--- src/rtl/gfx_bus_pkg.sv ---
// Shared register map and types for the graphics register-bus initiator.
// Read support is enabled with GFX_BUS_READ_EN.
package gfx_bus_pkg;

  localparam logic [3:0] REG_MODE    = 4'd0;
  localparam logic [3:0] REG_DATA    = 4'd1;
  localparam logic [3:0] REG_ADDR_LO = 4'd3;
  localparam logic [3:0] REG_ADDR_HI = 4'd4;

  typedef enum logic {
    IDLE   = 1'b0,
    ACTIVE = 1'b1
  } state_t;

  typedef struct packed {
    logic [3:0] rs;
    logic       we;
    logic [7:0] wdata;
  } req_t;

  localparam int REQ_W = $bits(req_t);

endpackage

--- src/rtl/gfx_req_fifo.sv ---
// Request FIFO: synchronous, registered full/empty flags.
// Latency 1 clk push-to-visible; full blocks pushes, pop ignored when empty.
// Backpressure: producer must hold push_vld until !full.
module gfx_req_fifo #(
  parameter int WIDTH = 13,
  parameter int DEPTH = 4
) (
  input  logic             clk,
  input  logic             rst_n,
  input  logic             push_vld,
  input  logic [WIDTH-1:0] push_dat,
  input  logic             pop_vld,
  output logic [WIDTH-1:0] pop_dat,
  output logic             full,
  output logic             empty
);

  localparam int AW = $clog2(DEPTH);
  localparam logic [AW-1:0] PTR_ONE = AW'(1);
  localparam logic [AW:0]   CNT_ONE = (AW+1)'(1);
  localparam logic [AW:0]   CNT_MAX = (AW+1)'(DEPTH);

  logic [WIDTH-1:0] mem [DEPTH];
  logic [AW-1:0]    wr_ptr, rd_ptr;
  logic [AW:0]      count;
  logic             do_push, do_pop;

  assign do_push = push_vld && !full;
  assign do_pop  = pop_vld && !empty;
  assign full    = (count == CNT_MAX);
  assign empty   = (count == '0);
  assign pop_dat = mem[rd_ptr];

  always_ff @(posedge clk) begin
    if (do_push) mem[wr_ptr] <= push_dat;
  end

  always_ff @(posedge clk or negedge rst_n) begin
    if (!rst_n) begin
      wr_ptr <= '0;
      rd_ptr <= '0;
      count  <= '0;
    end else begin
      if (do_push) wr_ptr <= wr_ptr + PTR_ONE;
      if (do_pop)  rd_ptr <= rd_ptr + PTR_ONE;
      case ({do_push, do_pop})
        2'b10:   count <= count + CNT_ONE;
        2'b01:   count <= count - CNT_ONE;
        default: count <= count;
      endcase
    end
  end

endmodule

--- src/rtl/gfx_bus_master.sv ---
// Register-bus initiator: FIFOs requests and replays each as one phi2 bus cycle.
// Latency 1..2*CLK_DIV+1 clk accept-to-bus; req_ready drops while the FIFO is full.
// GFX_BUS_READ_EN adds read cycles with data capture; otherwise every request is a write.
module gfx_bus_master
  import gfx_bus_pkg::*;
#(
  parameter int CLK_DIV    = 25,
  parameter int FIFO_DEPTH = 4
) (
  input  logic       clk,
  input  logic       rst_n,
  input  logic       req_valid,
  output logic       req_ready,
  input  logic [3:0] req_rs,
  input  logic       req_we,
  input  logic [7:0] req_wdata,
  output logic       rsp_valid,
  output logic [7:0] rsp_rdata,
  output logic       busy,
  output logic       phi2_o,
  output logic       cs_n_o,
  output logic [3:0] rs_o,
  output logic       wren_n_o,
  output logic [7:0] data_o,
  output logic       data_oe,
  input  logic [7:0] data_i
);

  localparam int CNT_W = $clog2(CLK_DIV);
  localparam logic [CNT_W-1:0] CNT_ONE = CNT_W'(1);
  localparam logic [CNT_W-1:0] CNT_MAX = CNT_W'(CLK_DIV - 1);

  logic [CNT_W-1:0] phase_cnt;
  logic             phi2_q;
  state_t           state_q, state_d;
  req_t             push_dat, head_dat;
  logic             push_vld, fifo_full, fifo_empty;
  logic             launch_slot, capture_slot;
  logic             load_req, drop_bus;

  always_ff @(posedge clk or negedge rst_n) begin
    if (!rst_n) begin
      phase_cnt <= '0;
      phi2_q    <= 1'b0;
    end else if (phase_cnt == CNT_MAX) begin
      phase_cnt <= '0;
      phi2_q    <= ~phi2_q;
    end else begin
      phase_cnt <= phase_cnt + CNT_ONE;
    end
  end

  assign phi2_o       = phi2_q;
  assign launch_slot  = !phi2_q && (phase_cnt == '0);
  assign capture_slot = phi2_q && (phase_cnt == CNT_MAX);

  assign req_ready      = !fifo_full;
  assign push_vld       = req_valid && !fifo_full;
  assign push_dat.rs    = req_rs;
  assign push_dat.wdata = req_wdata;
`ifdef GFX_BUS_READ_EN
  assign push_dat.we    = req_we;
`else
  assign push_dat.we    = 1'b1;
`endif

  gfx_req_fifo #(
    .WIDTH (REQ_W),
    .DEPTH (FIFO_DEPTH)
  ) u_fifo (
    .clk      (clk),
    .rst_n    (rst_n),
    .push_vld (push_vld),
    .push_dat (push_dat),
    .pop_vld  (load_req),
    .pop_dat  (head_dat),
    .full     (fifo_full),
    .empty    (fifo_empty)
  );

  always_ff @(posedge clk or negedge rst_n) begin
    if (!rst_n) state_q <= IDLE;
    else        state_q <= state_d;
  end

  always_comb begin
    state_d = state_q;
    if (launch_slot) state_d = fifo_empty ? IDLE : ACTIVE;
  end

  always_comb begin
    load_req = 1'b0;
    drop_bus = 1'b0;
    if (launch_slot) begin
      if (!fifo_empty)            load_req = 1'b1;
      else if (state_q == ACTIVE) drop_bus = 1'b1;
    end
  end

  assign busy = !fifo_empty || (state_q == ACTIVE);

  // Bus pins only move after the launch slot, giving one clk of hold past phi2 fall.
  always_ff @(posedge clk or negedge rst_n) begin
    if (!rst_n) begin
      cs_n_o   <= 1'b1;
      rs_o     <= '0;
      wren_n_o <= 1'b1;
      data_o   <= '0;
    end else if (load_req) begin
      cs_n_o   <= 1'b0;
      rs_o     <= head_dat.rs;
      wren_n_o <= ~head_dat.we;
      if (head_dat.we) data_o <= head_dat.wdata;
    end else if (drop_bus) begin
      cs_n_o   <= 1'b1;
      wren_n_o <= 1'b1;
    end
  end

`ifdef GFX_BUS_READ_EN
  always_ff @(posedge clk or negedge rst_n) begin
    if (!rst_n) begin
      data_oe <= 1'b0;
    end else if (load_req) begin
      data_oe <= head_dat.we;
    end else if (drop_bus) begin
      data_oe <= 1'b0;
    end
  end

  always_ff @(posedge clk or negedge rst_n) begin
    if (!rst_n) begin
      rsp_valid <= 1'b0;
      rsp_rdata <= '0;
    end else if (capture_slot && !cs_n_o && wren_n_o) begin
      rsp_valid <= 1'b1;
      rsp_rdata <= data_i;
    end else begin
      rsp_valid <= 1'b0;
    end
  end
`else
  logic unused_rd;
  assign unused_rd = ^{req_we, data_i, capture_slot};
  assign data_oe   = ~cs_n_o;
  assign rsp_valid = 1'b0;
  assign rsp_rdata = '0;
`endif

endmodule

--- config.mk ---
export PLATFORM = asap7
export DESIGN_NAME = gfx_bus_master
export DESIGN_NICKNAME = d
export VERILOG_FILES = /design/src/rtl/gfx_bus_pkg.sv /design/src/rtl/gfx_req_fifo.sv /design/src/rtl/gfx_bus_master.sv
export SDC_FILE = /design/constraint.sdc
export NUM_CORES = 1
export LEC_CHECK = 0
export BUFFER_PORTS_ARGS = -buffer_cell BUFx2_ASAP7_75t_R
export CAP_MARGIN = 0
export CELL_PAD_IN_SITES_DETAIL_PLACEMENT = 1
export CELL_PAD_IN_SITES_GLOBAL_PLACEMENT = 1
export CORE_MARGIN = 2.5
export CORE_UTILIZATION = 35
export CORNER = TC
export DETAILED_ROUTE_END_ITERATION = 7
export GPL_ROUTABILITY_DRIVEN = 1
export PLACE_DENSITY_LB_ADDON = 0.1
export SETUP_SLACK_MARGIN = 50.0
export SYNTH_ARGS = -nofsm -noshare
export SYNTH_HDL_FRONTEND = slang
export SYNTH_SLANG_ARGS = --single-unit
--- constraint.sdc ---
# times in ps, capacitances in fF
create_clock -name clk -period 214 [get_ports clk]
set_input_delay 10.7 -clock clk [delete_from_list [all_inputs] [get_ports clk]]
set_output_delay 10.7 -clock clk [all_outputs]
set_load 3 [all_outputs]
## Word-level counts from Yosys, hierarchy flattened

Memory sizes are Yosys's and may differ from the RTL's.
Index checks and enable logic that the tools add are counted.

- Register bits: 28
- RAM bits: 48
- Output and inout port bits: 27
- Logic and storage cells: 48
- Memories kept: 1

- $add $sub $neg: 5
- Eq/ne operators: 4
- Mux-type cells: 12
- Bitwise logic cells: 3
- Reductions and logical operators: 13

Memories:

| name | words | bits a word | read ports | clocked after memory_dff | write ports | RTL line | RTL |
|---|---|---|---|---|---|---|---|
| u_fifo.mem | 4 | 12 | 1 | 0 | 1 | gfx_req_fifo.sv:23 | `logic [WIDTH-1:0] mem [DEPTH];` |

Operators by type and width:

| operator | count |
|---|---|
| $mux 1 | 10 |
| $pmux 3 s2 | 1 |
| $add 5x1->5 const B | 1 |
| $eq 5x5->1 const B | 1 |
| $logic_not 5->1 | 1 |
| $mux 5 | 1 |
| $add 2x1->2 const B | 2 |
| $logic_and 1x1->1 | 4 |
| $reduce_bool 2->1 | 2 |
| $add 3x1->3 const B | 1 |
| $eq 3x3->1 const B | 1 |
| $logic_not 1->1 | 3 |
| $logic_not 3->1 | 1 |
| $sub 3x1->3 const B | 1 |
| $eq 2x1->1 const B | 1 |
| $eq 2x2->1 const B | 1 |
| $not 1->1 | 2 |
| $reduce_and 2->1 | 1 |
| $logic_or 1x1->1 | 1 |
| $not 1->1 const A | 1 |

## Logic depth before layout (Yosys ltp)

Gate-level depths: netlist of the first run.

- Depth after elaboration: 6
- Mapped depth: 7
- Depth with buffers taken out: 4

## Cells and area by module

A second synthesis of the first run with hierarchy kept.

- Cells, all modules: 433
- Area total of the unflattened synthesis: 58.451 um2

By module, submodules not included:

| module | instances | cells each | area an instance (um2) | seq. area each (um2) |
|---|---|---|---|---|
| gfx_req_fifo | 1 | 317 | 41.976 | 17.817 |
| gfx_bus_master | 1 | 116 | 16.475 | 7.961 |

## Least setup slack after synthesis of the first run

Ideal clock, no wire load.

- Kind: register to register
- Start: reg u_fifo.count[0]
- End: mem u_fifo.mem[1][2] (netlist name)
- Library setup time: 20.0 ps
- Arrival time: 221.4 ps
- Required time: 194.0 ps
- Slack: -27.4 ps
- Cell stages (with the launch flop): 6
- Path buffers: 1
- Path through: DFFASRHQNx1 -> NAND2x1 -> OA211x2 -> BUFx2 -> AND3x1 -> AO21x1

- Word-level cells in the longest chain between the ends: 6

Ends and longest elaborated chain:

| element | RTL line | RTL |
|---|---|---|
| start, declared | gfx_req_fifo.sv:25 | `logic [AW:0] count;` |
| start signal, assigned | gfx_req_fifo.sv:47 | `2'b10: count <= count + CNT_ONE;` |
| start signal, assigned | gfx_req_fifo.sv:48 | `2'b01: count <= count - CNT_ONE;` |
| start signal, assigned | gfx_req_fifo.sv:49 | `default: count <= count;` |
| $eq 3x3->1 (*) | gfx_req_fifo.sv:30 | `assign full = (count == CNT_MAX);` |
| $logic_not 1->1 (*) | gfx_req_fifo.sv:28, gfx_bus_master.sv:58 |  |
| $logic_and 1x1->1 | gfx_bus_master.sv:58 | `assign push_vld = req_valid && !fifo_full;` |
| $logic_and 1x1->1 (*) | gfx_req_fifo.sv:28 | `assign do_push = push_vld && !full;` |
| $mux 1 (*) | gfx_req_fifo.sv:35 | `if (do_push) mem[wr_ptr] <= push_dat;` |
| $mux 1 (not written as such) (*) | gfx_req_fifo.sv:35 |  |
| end, declared | gfx_req_fifo.sv:23 |  |

Every way passes the cells marked *; elsewhere a longest branch is shown, timed or not.

## Worst setup path after layout of the first run

Same ends and word-level chain as after synthesis.

==> results of run 1 <==
==> per-stage QoR <==
step / power, W / instances
floorplan: 0.00129 / 434
global placement: 0.00137 / 550
detailed placement: 0.00137 / 550
CTS: 0.00177 / 627
global route: 0.00185 / 643
finish: 0.00179 / 643
==> registers in the layout, indices dropped and copies added, names as in the netlist <==
signal / cells
phase_cnt: 5
cs_n_o: 1
u_fifo.wr_ptr: 2
u_fifo.rd_ptr: 2
state_q: 1
data_o: 8
rs_o: 4
u_fifo.count: 3
phi2_o: 1
u_fifo.mem: 48
==> synth_stat cells (all sizes together) <==
library cell,count
AO21,51
NOR2,29
OA21,18
OR4,2
OA211,32
AO32,1
OR2,2
TIELO,1
AO211,1
TIEHI,1
OR3,14
AND2,3
AND4,1
XNOR2,6
DFFASRHQN,27
XOR2,1
AND3,26
NAND3,2
DFFHQN,48
AOI21,2
BUF,36
NAND2,30
INV,63
OAI21,3
==> critical path, cell delays in order (launching register included) <==
cell and delay [ps]:
DFFASRHQNx1 77, NAND2x1 31, BUFx3 24, OA211x2 36, BUFx6f 24, AND3x1 25, AO21x1 16
==> logic make-up after synthesis <==
group           count (synthesis)  synth area share (%)
xor+xnor                        7                  2.16
buf+inv                        99                  11.5
simple gates                  109                  19.1
compound gates                108                  20.9
other cells                     2                 0.167
flops                          75                  46.1
==> routing by layer <==
metal	wire length [µm]	up-vias	track usage, %
M6	0	0	0
M1	-	1555	-
M3	566	135	9.27
M5	47	0	1.93
M4	67	37	1.42
M2	569	2198	12.1
M7	0	-	0
==> power by group <==
group	internal (W)	leakage, nW	total (W)	switching [W]
clock network	0.000198	3.05	0.000346	0.000147
logic	0.000375	51.8	0.000683	0.000308
registers	0.000650	16.1	0.000758	0.000108
total	0.00122	70.9	0.00179	0.000563
==> timing repair <==
item | CTS | global route
setup endpoints to repair | 91 | 92
pin swaps | 26 | 12
gates cloned | 3 | 1
setup buffers | 25 | 13
resized for setup | 42 | 11
hold endpoints to repair | 76 | 3
hold buffers | 33 | 2
==> cell type report <==
cell class | instances | area [µm²] | area share (%)
tie | 36 | 1.57 | 2.24
clock inverter | 1 | 0.0875 | 0.125
sequential | 75 | 24.2 | 34.5
clock buffer | 15 | 2.19 | 3.12
inverter | 63 | 2.80 | 3.99
timing repair buffer | 141 | 13.5 | 19.3
tap | 88 | 2.57 | 3.66
multi-input combinational | 224 | 23.2 | 33.0
==> path summary, 6_finish.rpt <==
kind / endpoint / slack [ps]
min: u_fifo.mem[3][3] / 4
max: u_fifo.mem[1][2] / -36
min reg2reg: u_fifo.mem[2][9] / 64
min in group asynchronous: phi2_o / 8
max reg2reg: u_fifo.mem[1][2] / -36
max in group asynchronous: cs_n_o / 142
==> results by group, run 1 <==
Floorplan
  • Ports: 51
  • Die H: about 17 µm
  • Starting Density: between 30% and 40%
  • Chip width: approximately 17 µm
  • Row Count: between 40 and 50
  • DIE AREA: 298 µm²
  • Core box area: roughly 140 µm²

Critical path
  • R2R Path Start: u_fifo.count[0]
  • CP Launch Point: u_fifo.count[0]
  • Crit path launch type: flip-flop
  • R2R depth: 6
  • Required time worst endpoint: 266 ps
  • Worst-path fanout max: 7
  • Worst Setup End Kind: flip-flop
  • Crit path DAT: 302 ps
  • Crit Path Class: flip-flop to flip-flop

CTS
  • CTS tree: done
  • Later-pin clock latency in the skew report: about 64 ps
  • Clock tree sinks: 75
  • Clk slew on worst S/H paths: about 24 ps
  • CTS Buffer Depth: 2
  • CTS buffer count: 9
  • # H-tree levels: 3
  • Clock root buffer: BUFx4

Final layout
  • Share of cells above drive strength 1: about 43%
  • Final Core Density: 48.4%
  • Nets: ~570
  • Commonest non-fill, non-tap cells in the layout: BUFx3, INVx1, AO21x1, BUFx2, DFFHQNx1
  • Most common cell after layout, fill and taps aside: BUFx3
  • Fillers: about 1000
  • Final Cell Area: 70.1 µm²
  • Layout area overhead: 33.5%
  • # diodes: 0

Route
  • Via Count: 3925
  • Final wirelength: about 1300 µm
  • Final ANT Viol Nets: 0
  • Vias per inst: roughly 6.1
  • DRC violations left: 0
  • Detailed-route wire length per cell: approximately 2 µm
  • 1st-iter DRT viols: 109
  • Initial DRT Pass Iterations: 4

Min path
  • Worst Hold Path Cells: 4
  • Worst hold path type: primary input to flip-flop
  • Hold Startpoint: req_wdata[3]

Synthesis
  • Netlist Area Pre-Place: 52.5 µm²
  • Ys Warns: 1
  • Synth Instances: 400
  • Post-synth top area share: between 20% and 30%
  • Avg Synthesized Cell Area: 0.131 µm²
  • Share of the yosys chip area belonging to registers: between 40% and 50%
  • Most area-consuming cells after synthesis: DFFHQNx1, DFFASRHQNx1, AO21x1, OA211x2, INVx1
  • Cell taking the most area after synthesis: DFFHQNx1
  • Yosys reg bits: 75
  • Yosys cell types: 33

Global route
  • Largest net degree at the start of global routing: 32
  • Vias in the first global route: 3699
  • Grt ovf: 0
  • First-pass GRT wire length: 1920 µm
  • Total global-route track usage: 5.07%

Timing
  • Final worst path period need: about 250 ps
  • Fin. Hold Viols: 0
  • Setup TNS: -1317 ps
  • Setup Skew: around 4.3 ps
  • RSZ-0062 raised after global routing: yes
  • Final hold slack: slightly above 4 ps
  • Final cycle utilization of the critical path: 117%
  • Slew Viols, Final: 0
  • Slew margin rel.: between 50 and 60%
  • Worst-Margin Slew: ~130 ps
  • Setup ws final: -36.3 ps
  • Max frequency: between 3000 and 4000 MHz
  • Final setup vio count: just under 70

Run status
  • Outcome: finished with violations
  • Failing checks: negative setup slack

Power
  • Leak: around 71 nW
  • Largest vdd supply drop: 6020 µV
  • P per Cell Area: between 20000 and 30000 nW/µm²

Placement
  • Placed Instance Area: 59.8 µm²
  • HPWL after detailed placement: approximately 850 µm
  • Buffers on Ports: 32
  • Placement Setup Slack: -22.0 ps
  • Routability cong.: about 0.55

Job
  • Maxcap violations: 0
No activity file was read; power rests on OpenSTA's default activity.
==> inputs of run 2 (changes only) <==
--- a/config.mk
+++ b/config.mk
@@ -15,7 +15,7 @@
 export DETAILED_ROUTE_END_ITERATION = 7
 export GPL_ROUTABILITY_DRIVEN = 1
 export PLACE_DENSITY_LB_ADDON = 0.1
-export SETUP_SLACK_MARGIN = 50.0
+export REMOVE_ABC_BUFFERS = 1
 export SYNTH_ARGS = -nofsm -noshare
 export SYNTH_HDL_FRONTEND = slang
 export SYNTH_SLANG_ARGS = --single-unit
==> run 2 against run 1 <==
  * Via count down 4.4%
  * Setup slack better by 2.0 ps
  * Clock power down 20%
  * The run still ends with negative setup slack unresolved
  * Sequential cell count unchanged
  * Maximum frequency up 0.79%
  * Critical path depth up 1
  * Largest power group unchanged
  * Non-clock buffer count down 21
==> results by group, run 2 (synthesized netlist as in run 1, its figures left out) <==
Floorplan
  • Starting Density: 36.2% (unchanged)
  • Ports: 51 (unchanged)
  • Chip width: 17.3 µm (unchanged)
  • Die H: 17.3 µm (unchanged)
  • Core box area: 145 µm² (unchanged)
  • Row Count: 44 (unchanged)
  • DIE AREA: 298 µm² (unchanged)

Placement
  • Placed insts: 557 (+1.3%)
  • Routability cong.: 0.529 (-4.2%)
  • Placement Setup Slack: -12.9 ps (+9.02 ps)
  • HPWL after detailed placement: 832 µm (-2.6%)
  • Buffers on Ports: 32 (unchanged)

Power
  • Leak: 63.2 nW (-11%)
  • P per Cell Area: 25900 nW/µm² (+1.5%)
  • Largest vdd supply drop: 6360 µV (+5.6%)
  • Tot Pwr: 0.00174 W (-2.6%)

Timing
  • RSZ-0062 raised after global routing: yes
  • Slew Viols, Final: 0 (unchanged)
  • Final cycle utilization of the critical path: 116% (-0.91 points)
  • Setup Skew: 3.79 ps (-0.475 ps)
  • Final setup vio count: 69 (unchanged)
  • Slew margin rel.: 58.8% (-1.1 points)
  • Max frequency: 4030 MHz (+0.79%)
  • Worst-Margin Slew: 132 ps (+3.62 ps)
  • Setup ws final: -34.3 ps (+1.96 ps)
  • Fin. Hold Viols: 0 (unchanged)
  • Final worst path period need: 248 ps (-1.96 ps)

Final layout
  • Final Core Density: 46.4% (-2.0 points)
  • Fin cells: 623 (-3.1%)
  • Fillers: 943 (-6.7%)
  • Nets: 554 (-3.5%)
  • # diodes: 0 (unchanged)
  • Largest register FFs: 48 (unchanged)
  • Largest regs: u_fifo.mem (48), data_o (8), phase_cnt (5)
  • Multi-input gate area: 23.1 µm² (-0.44%)
  • Most flop-heavy register: u_fifo.mem
  • Most common cell after layout, fill and taps aside: BUFx2
  • Commonest non-fill, non-tap cells in the layout: BUFx2, INVx1, AO21x1
  • Layout area overhead: 28.1%
  • FF+latch area: 24.2 µm² (unchanged)
  • Share of cells above drive strength 1: 39.6% (-3.8 points)

Critical path
  • Cell mode on critical path: BUFx6f
  • Crit path launch type: flip-flop
  • Crit path DAT: 303 ps (about the same)
  • R2R Path Start: u_fifo.count[0]
  • Crit path cell chain: NAND2x1, BUFx3, BUFx6f, OA211x2, BUFx6f, NOR2x1, AO21x1
  • Worst Setup End Kind: flip-flop
  • Worst-path fanout max: 7 (unchanged)
  • CP Launch Point: u_fifo.count[0]
  • Required time worst endpoint: 268 ps (+2 ps)
  • Crit-path slowest cell: DFFASRHQNx1
  • CP peak stage delay: 79 ps (+2 ps)
  • Crit Path Class: flip-flop to flip-flop

CTS
  • CTS Buffer Depth: 2 (unchanged)
  • Clock root buffer: BUFx4
  • Clk slew on worst S/H paths: 26 ps (+2 ps)
  • Later-pin clock latency in the skew report: 64 ps (about the same)
  • Clock tree sinks: 75 (unchanged)
  • CTS tree: done
  • CTS buffer count: 9 (unchanged)
  • # H-tree levels: 3 (unchanged)

Route
  • Final ANT Viol Nets: 0 (unchanged)
  • M3 wire len: 574 µm (+1.4%)
  • Final wirelength: 1240 µm (-0.64%)
  • DRC violations left: 0 (unchanged)
  • WL M4: 60 µm (-10%)
  • Initial DRT Pass Iterations: 4 (unchanged)
  • Detailed-route wire length per cell: 1.99 µm (+2.5%)
  • Top Metal Used: M5
  • 1st-iter DRT viols: 65 (-40%)
  • Vias per inst: 6.03 (-1.3%)
  • M2 WL: 569 µm (unchanged)
  • Via Count: 3754 (-4.4%)

Global route
  • Grt ovf: 0 (unchanged)
  • Largest net degree at the start of global routing: 27 (-16%)
  • Vias in the first global route: 3579 (-3.2%)
  • First-pass GRT wire length: 1890 µm (-1.9%)
  • Total global-route track usage: 5.00% (-0.075 points)

Min path
  • Worst hold path type: primary input to flip-flop
  • Hold Startpoint: req_wdata[2]

Job
  • Maxcap violations: 0 (unchanged)

Run status
  • Outcome: finished with violations
  • Failing checks: negative setup slack
[run 2: final timing paths]
check                      slack, ps                end  depth (start not counted)
max                              -34   u_fifo.mem[0][3]                          7
min                                3   u_fifo.mem[0][2]                          4
max reg2reg                      -34   u_fifo.mem[0][3]                          7
min reg2reg                       63  u_fifo.mem[2][11]                          2
max in group asynchronous        136    u_fifo.count[0]                          6
min in group asynchronous         10             cs_n_o                          6
[run 2: worst max-delay path, delay by kind of cell (launching register included)]
family	cells	cell delay, ps
flip-flops	1	79
AND/OR/NAND/NOR	2	31
buffers and inverters	3	68
AO/OA/AOI/OAI	2	55
[run 2: timing repair]
action / CTS / global route
setup endpoints to repair: 67 / 70
setup buffers: 13 / 0
gates resized for setup: 19 / 18
hold buffers: 31 / 2
gates cloned: 2 / 2
endpoints found under the hold margin: 76 / 2
pin swaps: 11 / 14
[run 2: power by group]
part           internal (W)  switching, W
registers          0.000649      0.000104
logic              0.000396      0.000312
clock network      0.000119      0.000159
total               0.00116      0.000576
[run 2: area by class of cell]
| cell class | instances | share of cell area, % |
|---|---|---|
| clock buffer | 12 | 1.95 |
| clock inverter | 4 | 0.585 |
| inverter | 63 | 4.12 |
| multi-input combinational | 225 | 34.3 |
| sequential | 75 | 36.0 |
| tap | 88 | 3.81 |
| tie | 36 | 2.34 |
| timing repair buffer | 120 | 16.9 |
[run 2: through the flow]
step           instance area [µm²]  hold slack [ps]  setup TNS, ps
5_1_grt                       67.3             1.00          -2132
3_3_place_gp                  59.9             39.2           -390
3_5_place_dp                  59.9             38.9           -490
4_1_cts                       66.2            0.789          -1694
6_report                      67.3             2.85          -1695
2_1_floorplan                 50.7            -16.0          -3415
[run 2: layer usage]
layer  track usage [%]  vias up
M1                   -     1514
M7                   0        -
M3                9.54      126
M2                11.6     2080
M6                   0        0
M4                1.42       34
M5                1.67        0
